$ cat src/rtl/secded_pkg.sv
// Shared definitions for the extended-Hamming SECDED decode path.
package secded_pkg;

  typedef enum logic [2:0] {
    ERR_NONE,
    ERR_SEC,
    ERR_PAR_ONLY,
    ERR_DED,
    ERR_INVALID
  } err_class_e;

  // Number of Hamming check bits: smallest p with 2^p >= data_width + p + 1.
  function automatic int unsigned calc_p(input int unsigned data_width);
    int unsigned p;
    p = 0;
    for (int unsigned i = 1; i < 31; i++) begin
      if (p == 0 && (32'd1 << i) >= data_width + i + 1) p = i;
    end
    return p;
  endfunction

  function automatic bit is_pow2(input int unsigned pos);
    return (pos != 0) && ((pos & (pos - 1)) == 0);
  endfunction

  // Hamming position (1-based) of payload bit 'index'; payload fills the
  // non-power-of-two positions LSB-first.
  function automatic int unsigned data_pos(input int unsigned index);
    int unsigned cnt;
    int unsigned pos;
    cnt = 0;
    pos = 0;
    for (int unsigned k = 1; k < 1024; k++) begin
      if (!is_pow2(k)) begin
        if (cnt == index && pos == 0) pos = k;
        cnt++;
      end
    end
    return pos;
  endfunction

endpackage

$ cat src/rtl/secded_decode_pipe_syndrome.sv
// Combinational Hamming syndrome and overall-parity check of one codeword.
module secded_syndrome #(
  parameter int unsigned HAM_WIDTH = 21,
  parameter int unsigned P         = 5
) (
  input  logic [HAM_WIDTH:0] code_i,
  output logic [P-1:0]       syndrome_o,
  output logic               parity_err_o
);

  // Syndrome is the XOR of the positions of all set bits; parity over every bit.
  always_comb begin
    syndrome_o = '0;
    for (int unsigned k = 0; k < HAM_WIDTH; k++) begin
      if (code_i[k]) syndrome_o = syndrome_o ^ P'(k + 1);
    end
    parity_err_o = ^code_i;
  end

endmodule

$ cat src/rtl/secded_decode_pipe.sv
// Two-stage pipelined SECDED decoder with valid/ready flow control,
// detect-only mode and saturating error counters.
module secded_decode_pipe
  import secded_pkg::*;
#(
  parameter  int unsigned DATA_WIDTH  = 16,
  parameter  int unsigned COUNT_WIDTH = 16,
  localparam int unsigned P           = calc_p(DATA_WIDTH),
  localparam int unsigned HAM_WIDTH   = DATA_WIDTH + P,
  localparam int unsigned ENC_WIDTH   = HAM_WIDTH + 1
) (
  input  logic                   clk,
  input  logic                   rstb,
  input  logic                   in_valid,
  output logic                   in_ready,
  input  logic [ENC_WIDTH-1:0]   encoded_data,
  input  logic                   correct_en,
  output logic                   out_valid,
  input  logic                   out_ready,
  output logic [DATA_WIDTH-1:0]  decoded_data,
  output logic                   err_corrected,
  output logic                   err_uncorrectable,
  output logic [P-1:0]           err_syndrome,
  input  logic                   cnt_clr,
  output logic [COUNT_WIDTH-1:0] sec_count,
  output logic [COUNT_WIDTH-1:0] ded_count
);

  localparam logic [P-1:0] HAM_MAX = P'(HAM_WIDTH);

  logic [P-1:0]           syn_c;
  logic                   perr_c;
  logic [DATA_WIDTH-1:0]  raw_data;

  logic                   s1_valid_q, s1_valid_d;
  logic [P-1:0]           s1_syn_q;
  logic                   s1_perr_q;
  logic [DATA_WIDTH-1:0]  s1_data_q;
  logic                   s1_ce_q;

  logic                   s2_valid_q, s2_valid_d;
  logic [DATA_WIDTH-1:0]  s2_data_q;
  logic                   s2_corr_q;
  logic                   s2_unc_q;
  logic [P-1:0]           s2_syn_q;

  logic [COUNT_WIDTH-1:0] sec_cnt_q, sec_cnt_d;
  logic [COUNT_WIDTH-1:0] ded_cnt_q, ded_cnt_d;

  err_class_e             s1_class;
  logic                   flip_en;
  logic                   corr_c;
  logic                   unc_c;
  logic [DATA_WIDTH-1:0]  fixed_data;

  logic                   s1_load;
  logic                   s2_load;
  logic                   out_hs;

  secded_syndrome #(
    .HAM_WIDTH (HAM_WIDTH),
    .P         (P)
  ) u_syndrome (
    .code_i       (encoded_data),
    .syndrome_o   (syn_c),
    .parity_err_o (perr_c)
  );

  // S1 keeps only the payload bits of the raw word: the check bits are fully
  // summarised by the registered syndrome and parity result.
  for (genvar i = 0; i < DATA_WIDTH; i++) begin : g_bit
    localparam int unsigned POS = data_pos(i);
    assign raw_data[i]   = encoded_data[POS-1];
    assign fixed_data[i] = s1_data_q[i] ^ (flip_en && (s1_syn_q == P'(POS)));
  end

  assign s2_load  = s1_valid_q && (!s2_valid_q || out_ready);
  assign in_ready = !s1_valid_q || s2_load;
  assign s1_load  = in_valid && in_ready;
  assign out_hs   = s2_valid_q && out_ready;

  // Classify the S1 word from syndrome and overall parity.
  always_comb begin
    if (s1_syn_q == '0) begin
      s1_class = s1_perr_q ? ERR_PAR_ONLY : ERR_NONE;
    end else if (!s1_perr_q) begin
      s1_class = ERR_DED;
    end else if (s1_syn_q > HAM_MAX) begin
      s1_class = ERR_INVALID;
    end else begin
      s1_class = ERR_SEC;
    end
    flip_en = s1_ce_q && (s1_class == ERR_SEC);
    corr_c  = (s1_class == ERR_SEC) || (s1_class == ERR_PAR_ONLY);
    unc_c   = (s1_class == ERR_DED) || (s1_class == ERR_INVALID);
  end

  // Next-state for stage valid bits and saturating counters (clear wins).
  always_comb begin
    s1_valid_d = s1_valid_q;
    if (s1_load)      s1_valid_d = 1'b1;
    else if (s2_load) s1_valid_d = 1'b0;

    s2_valid_d = s2_valid_q;
    if (s2_load)        s2_valid_d = 1'b1;
    else if (out_ready) s2_valid_d = 1'b0;

    sec_cnt_d = sec_cnt_q;
    ded_cnt_d = ded_cnt_q;
    if (cnt_clr) begin
      sec_cnt_d = '0;
      ded_cnt_d = '0;
    end else if (out_hs) begin
      if (s2_corr_q && sec_cnt_q != '1) sec_cnt_d = sec_cnt_q + COUNT_WIDTH'(1);
      if (s2_unc_q && ded_cnt_q != '1)  ded_cnt_d = ded_cnt_q + COUNT_WIDTH'(1);
    end
  end

  // Stage 1: capture syndrome, parity result, payload and mode on input handshake.
  always_ff @(posedge clk or negedge rstb) begin
    if (!rstb) begin
      s1_valid_q <= 1'b0;
      s1_syn_q   <= '0;
      s1_perr_q  <= 1'b0;
      s1_data_q  <= '0;
      s1_ce_q    <= 1'b0;
    end else begin
      s1_valid_q <= s1_valid_d;
      if (s1_load) begin
        s1_syn_q  <= syn_c;
        s1_perr_q <= perr_c;
        s1_data_q <= raw_data;
        s1_ce_q   <= correct_en;
      end
    end
  end

  // Stage 2: capture corrected payload and status; holds while stalled.
  always_ff @(posedge clk or negedge rstb) begin
    if (!rstb) begin
      s2_valid_q <= 1'b0;
      s2_data_q  <= '0;
      s2_corr_q  <= 1'b0;
      s2_unc_q   <= 1'b0;
      s2_syn_q   <= '0;
    end else begin
      s2_valid_q <= s2_valid_d;
      if (s2_load) begin
        s2_data_q <= fixed_data;
        s2_corr_q <= corr_c;
        s2_unc_q  <= unc_c;
        s2_syn_q  <= s1_syn_q;
      end
    end
  end

  // Error counters.
  always_ff @(posedge clk or negedge rstb) begin
    if (!rstb) begin
      sec_cnt_q <= '0;
      ded_cnt_q <= '0;
    end else begin
      sec_cnt_q <= sec_cnt_d;
      ded_cnt_q <= ded_cnt_d;
    end
  end

  assign out_valid         = s2_valid_q;
  assign decoded_data      = s2_data_q;
  assign err_corrected     = s2_corr_q;
  assign err_uncorrectable = s2_unc_q;
  assign err_syndrome      = s2_syn_q;
  assign sec_count         = sec_cnt_q;
  assign ded_count         = ded_cnt_q;

endmodule

$ cat config.mk
export PLATFORM = ihp-sg13g2
export DESIGN_NAME = secded_decode_pipe
export DESIGN_NICKNAME = d
export VERILOG_FILES = /design/src/rtl/secded_pkg.sv /design/src/rtl/secded_decode_pipe_syndrome.sv /design/src/rtl/secded_decode_pipe.sv
export SDC_FILE = /design/constraint.sdc
export NUM_CORES = 1
export LEC_CHECK = 0
export BUFFER_PORTS_ARGS = -buffer_cell sg13g2_buf_2
export CORE_ASPECT_RATIO = 1.2
export CORE_MARGIN = 18
export CORE_UTILIZATION = 50
export DETAILED_ROUTE_END_ITERATION = 10
export GPL_ROUTABILITY_DRIVEN = 0
export PLACE_DENSITY = 0.73
export RECOVER_POWER = 50
export SLEW_MARGIN = 15
export SYNTH_ARGS = -nofsm -noshare
export SYNTH_HDL_FRONTEND = slang
export SYNTH_SLANG_ARGS = --single-unit
$ cat constraint.sdc
create_clock -name clk -period 1.6 [get_ports clk]
set_input_delay 0.48 -clock clk [delete_from_list [all_inputs] [get_ports clk]]
set_output_delay 0.48 -clock clk [all_outputs]
set_load 0.05 [all_outputs]
==> flow_summary.yaml, run 1 <==
setup_path:
  cp-start-kind: "flip-flop"
  r2r_end: "sec_count[14]$_DFFE_PN0P_"
  r2r_cells: 6
  critPathKind: "flip-flop to flip-flop"
  cp_max_fo: 7
  crit_chain: "nand4_1 -> nor3_1 -> and4_2 -> and3_2 -> mux2_1 -> and2_1"
  r2r-start: "sec_count[0]$_DFFE_PN0P_"
  end_kind: "flip-flop"
  cp_slowest_cell: "dfrbpq_1"
  slowest_delay_ns: 0.25
  rrSetupSlack_ns: 0.20
  required_ns: 1.81
  crit_start: "sec_count[0]$_DFFE_PN0P_"
  worstPathArrival_ns: 1.61
min_path:
  hold_class: "flip-flop to flip-flop"
  hold-path-endpoint: "decoded_data[10]$_DFFE_PN0P_"
  hold_depth: 2
  min_from: "decoded_data[10]$_DFFE_PN0P_"
placed_design:
  post-dp-hpwl_um: 10100
  placed_cell_area_um2: 8180
  place_inst: 497
  io_buffers: 84
sta:
  worst_slew_pin_slew_ns: 0.267
  finClkSkew_ns: 0.00378
  fin_tns_setup_ns: 0
  max_freq_ghz: 0.717
  setup_viol: 0
  drv_fanout: 1
  rsz0062_at_grt: "no"
  period_minus_slack_ns: 1.40
  slew_headroom_pct: 89.3
  timing_hold_violations_final: 0
  maxSlewViolCount: 0
  period_share_pct: 87.2
route:
  drt_drc_violations_left: 0
  ant_nets: 0
  wl_metal3_um: 5320
  dr_total_vias: 2965
  viasPerCell: 5.77
  wire_per_inst_um: 24.1
  top_layer_used: "Metal4"
  drt_iter0_drc: 132
  dr_wl_metal4_um: 303
  wirelength_metal2_um: 6740
  dr.pass1.iters: 4
  wl_um: 12400
logic_synthesis:
  ys_types: 29
  syn_avg_cell_area_um2: 18.4
  ys_seq_area_share_pct: 53.6
  synth_area_um2: 7310
  yosysWarnings: 1
  synth_compound_area_share_pct: 5.02
  synth_xor_area_share_pct: 15.1
  syn_nets: 425
  ys.flop_type: "dfrbpq_1"
  synthSimpleGateAreaFrac_pct: 17.9
  synthCells: 397
  synth_comb_area_leader: "simple AND/OR/NAND/NOR gates"
  muxShareOfSynthArea_pct: 5.71
  synth_seq_cells: 80
clock_network:
  clk_path_buf_depth: 2
  cts_hold_buf: 0
  cts_sinks: 80
  clk_pin_slew_ns: 0.03
  cts_setup_buffers: 0
  cts_made_buffers: 17
  insertion_delay_ns: 0.33
  h-tree-depth: 4
  cts_tree: "done"
  cts_resized: 0
  root_buffer: "buf_4"
final_layout:
  fin_area_um2: 8550
  multi_input_area_um2: 3190
  drive_gt1_share_pct: 19.8
  area.growth.synth_to_final_pct: 17.0
  fillers: 743
  ff_latch_area_um2: 3920
  num_antenna_cells: 0
  layout.cells.non_filler: 514
  nets: 544
global_routing:
  antenna_found_initial: 0
  grt_max_degree: 17
  grt_pass1_wl_um: 19600
  track_usage_pct: 7.07
  grt.overflow.total: 0
  grt_pass1_vias: 3065
floorplan:
  taps: 0
  die-area_um2: 24600
  die_h_um: 168
  core-area_um2: 14100
  row_count: 34
  die_x_um: 146
  initial_core_util_pct: 51.7
  io-pin-count: 85
status:
  violations: "fanout limit"
  outcome: "finished, violations left"
run:
  drv_cap: 0
power:
  power.leakage_uw: 0.396
  power_density_nw_per_um2: 646
  peakVddDrop_mv: 12.8
[critical path, delay by kind of cell, from the launching register on]
| kind | cells | cell delay [ns] |
|---|---|---|
| flops | 1 | 0.25 |
| mux | 1 | 0.17 |
| simple gates | 5 | 0.86 |
[placed cells by master (no fill, tap or decap), types with 7 or more instances in the layout]
master and count:
buf_2 82, dfrbpq_1 80, xnor2_1 51, nand2_1 50, nor2_1 39, buf_1 35
o21ai_1 31, xor2_1 25, mux2_1 23, buf_8 16, nand3_1 12, nor3_1 12
inv_1 9, a21oi_1 8, nand4_1 7, and2_1 7, and4_1 7
[state kept, by name, indices dropped and copies added (netlist names)]
signal,count
decoded_data,16
err_uncorrectable,1
out_valid,1
s1_valid_q,1
ded_count,16
s1_ce_q,1
s1_perr_q,1
s1_syn_q,5
sec_count,16
err_syndrome,5
err_corrected,1
s1_data_q,16
[report_power, final]
part           switching (uW)  internal, uW
Combinational             665           378
Sequential                162          3090
Clock                     480           752
Total                    1310          4220
[Yosys cell counts, types with 2 or more instances]
master	n	area, um2
and4_1	7	102
inv_1	9	49.0
xnor2_1	51	740
nand3_1	12	109
and2_1	7	63.5
dfrbpq_1	80	3920
xor2_1	25	363
o21ai_1	31	281
buf_1	14	102
a21oi_1	8	72.6
nand2b_1	6	54.4
nor2_1	39	283
buf_2	2	18.1
and3_1	3	38.1
nor2b_1	2	18.1
nand4_1	7	76.2
nor3_1	11	99.8
nand2_1	50	363
mux2_1	23	417
[layer usage]
metal | up-vias | GRT usage, %
Metal5 | - | 0
Metal4 | 0 | 0
Metal3 | 59 | 10.4
Metal2 | 1283 | 18.9
Metal1 | 1623 | -
[through the flow]
step	total power, uW	hold slack (ns)	worst slack [ns]	utilization, %
floorplan	3990	0.273	0.00955	-
global placement	4320	0.275	0.0693	57.9
detailed placement	4330	0.277	0.0368	57.9
CTS	5570	0.287	0.216	60.7
global route	5750	0.305	0.0843	60.5
finish	5520	0.284	0.205	60.5
[worst max path at each step]
stage | cells past startpoint | to
finish | 6 | sec_count[14]$_DFFE_PN0P_
floorplan | 5 | s1_ce_q$_DFFE_PN0P_
detailed placement | 7 | sec_count[14]$_DFFE_PN0P_
global placement | 7 | sec_count[14]$_DFFE_PN0P_
CTS | 3 | in_ready
global route | 6 | sec_count[14]$_DFFE_PN0P_
[cell type report]
cell class,instances,share of cell area [%]
Sequential cell,80,45.9
Clock buffer,17,4.59
Multi-Input combinational cell,291,37.3
Inverter,9,0.573
Timing Repair Buffer,117,11.7
[kinds of logic (layout without fill, tap and decap cells)]
family,Yosys count,count (layout)
compound gates,40,40
xor+xnor,76,76
buf+inv,26,143
flops,80,80
mux,23,23
simple gates,152,152
No activity file was read; power rests on OpenSTA's default activity.
==> inputs of run 2 (changes only) <==
--- a/config.mk
+++ b/config.mk
@@ -15,2 +15,3 @@
 export RECOVER_POWER = 50
+export SKIP_LAST_GASP = 1
 export SLEW_MARGIN = 15
==> constraint.sdc (replaced) <==
create_clock -name clk -period 1.6 [get_ports clk]
set_input_delay 0.16 -clock clk [delete_from_list [all_inputs] [get_ports clk]]
set_output_delay 0.16 -clock clk [all_outputs]
set_load 0.05 [all_outputs]
==> flow_summary.yaml, run 2 (synthesis gave the netlist of run 1 again) <==
setup_path:
  worstPathArrival_ns: 1.55
  crit_chain: "nand4_1 -> nor3_2 -> and4_2 -> and3_2 -> mux2_1 -> and2_1"
  cp_slowest_cell: "dfrbpq_1"
  required_ns: 1.82
  cp.buffers_inverters: 0
  cpLargestDelayFamily: "simple AND/OR/NAND/NOR gates"
  slowest_delay_ns: 0.25
  cp_max_fo: 7
  critPathKind: "flip-flop to flip-flop"
  rrSetupSlack_ns: 0.27
  end_kind: "flip-flop"
  cp-start-kind: "flip-flop"
power:
  power.leakage_uw: 0.393
  power.total_uw: 5500
  power_density_nw_per_um2: 644
  peakVddDrop_mv: 14.0
status:
  outcome: "finished, violations left"
  violations: "fanout limit"
sta:
  worst_slew_pin_slew_ns: 0.273
  period_minus_slack_ns: 1.33
  maxSlewViolCount: 0
  timing_hold_violations_final: 0
  finClkSkew_ns: 0.00269
  setup_viol: 0
  slew_headroom_pct: 89.1
  max_freq_ghz: 0.754
  period_share_pct: 82.9
  fin_tns_setup_ns: 0
  rsz0062_at_grt: "no"
  drv_fanout: 1
  whs_ns: 0.0258
  setup_ws_ns: 0.274
placed_design:
  placed_cell_area_um2: 8170
  io_buffers: 84
  post-dp-hpwl_um: 10100
  dp_slack_ns: 0.286
final_layout:
  area.growth.synth_to_final_pct: 16.9
  final_cell_mix: "dfrbpq_1 (80), buf_2 (59), buf_1 (58)"
  fillers: 750
  nets: 546
  final_common_cell: "dfrbpq_1"
  fin_area_um2: 8540
  num_antenna_cells: 0
  drive_gt1_share_pct: 15.5
clock_network:
  clk_path_buf_depth: 2
  clk_pin_slew_ns: 0.03
  insertion_delay_ns: 0.33
  cts_resized: 0
  cts_made_buffers: 17
  cts_sinks: 80
  cts_tree: "done"
  h-tree-depth: 4
  root_buffer: "buf_4"
global_routing:
  antenna_found_initial: 0
  grt_max_degree: 17
  grt_pass1_vias: 3085
  grt.overflow.total: 0
  track_usage_pct: 7.19
  grt_pass1_wl_um: 19800
floorplan:
  die_x_um: 146
  die_h_um: 168
  io-pin-count: 85
  initial_core_util_pct: 51.7
  die-area_um2: 24600
  row_count: 34
  taps: 0
  core-area_um2: 14100
route:
  drt_iter0_drc: 153
  dr_total_vias: 2970
  wl_um: 12500
  wire_per_inst_um: 24.2
  ant_nets: 0
  drt_drc_violations_left: 0
  viasPerCell: 5.76
  dr.pass1.iters: 4
run:
  drv_cap: 0
min_path:
  hold_class: "input pin to flip-flop"
-- run 2: changes by cell type in the layout (fill, tap and decap cells not counted), sizes merged --
cell	before	now
dlygate4sd3	0	2
-- run 2: final timing paths --
check / from / endpoint / cells past startpoint
max: sec_count[0]$_DFFE_PN0P_ / sec_count[14]$_DFFE_PN0P_ / 6
min: correct_en / s1_ce_q$_DFFE_PN0P_ / 2
max reg2reg: sec_count[0]$_DFFE_PN0P_ / sec_count[14]$_DFFE_PN0P_ / 6
min reg2reg: decoded_data[15]$_DFFE_PN0P_ / decoded_data[15]$_DFFE_PN0P_ / 2
max in group asynchronous: rstb / s1_syn_q[0]$_DFFE_PN0P_ / 3
min in group asynchronous: rstb / ded_count[9]$_DFFE_PN0P_ / 1
-- run 2: metrics by stage --
stage               util [%]  std cells
floorplan                  -        397
global placement        57.8        497
detailed placement      57.8        497
CTS                     60.7        515
global route            60.5        516
finish                  60.5        516
-- run 2: layout make-up --
cell class / count / area (um2) / area share, %
inverters: 9 / 49.0 / 0.573
clock buffers: 17 / 392 / 4.59
repair buffers: 119 / 989 / 11.6
multi-input cells: 291 / 3200 / 37.4
flip-flops and latches: 80 / 3920 / 45.9
-- run 2: per-layer routing --
layer	global-route usage, %	wire length (um)	vias up
Metal5	0	0	-
Metal4	0	163	0
Metal3	10.6	5280	39
Metal2	19.2	7050	1309
Metal1	-	-	1622
-- run 2: what timing repair did --
| item | in CTS | in global routing |
|---|---|---|
| hold endpoints to repair | 1 | 1 |
| setup buffers | 0 | 0 |
| hold buffers | 1 | 1 |
-- run 2: report_power, final --
group	internal, uW	total (uW)	switching [uW]
logic	348	1030	679
clock network	752	1230	481
registers	3090	3240	151
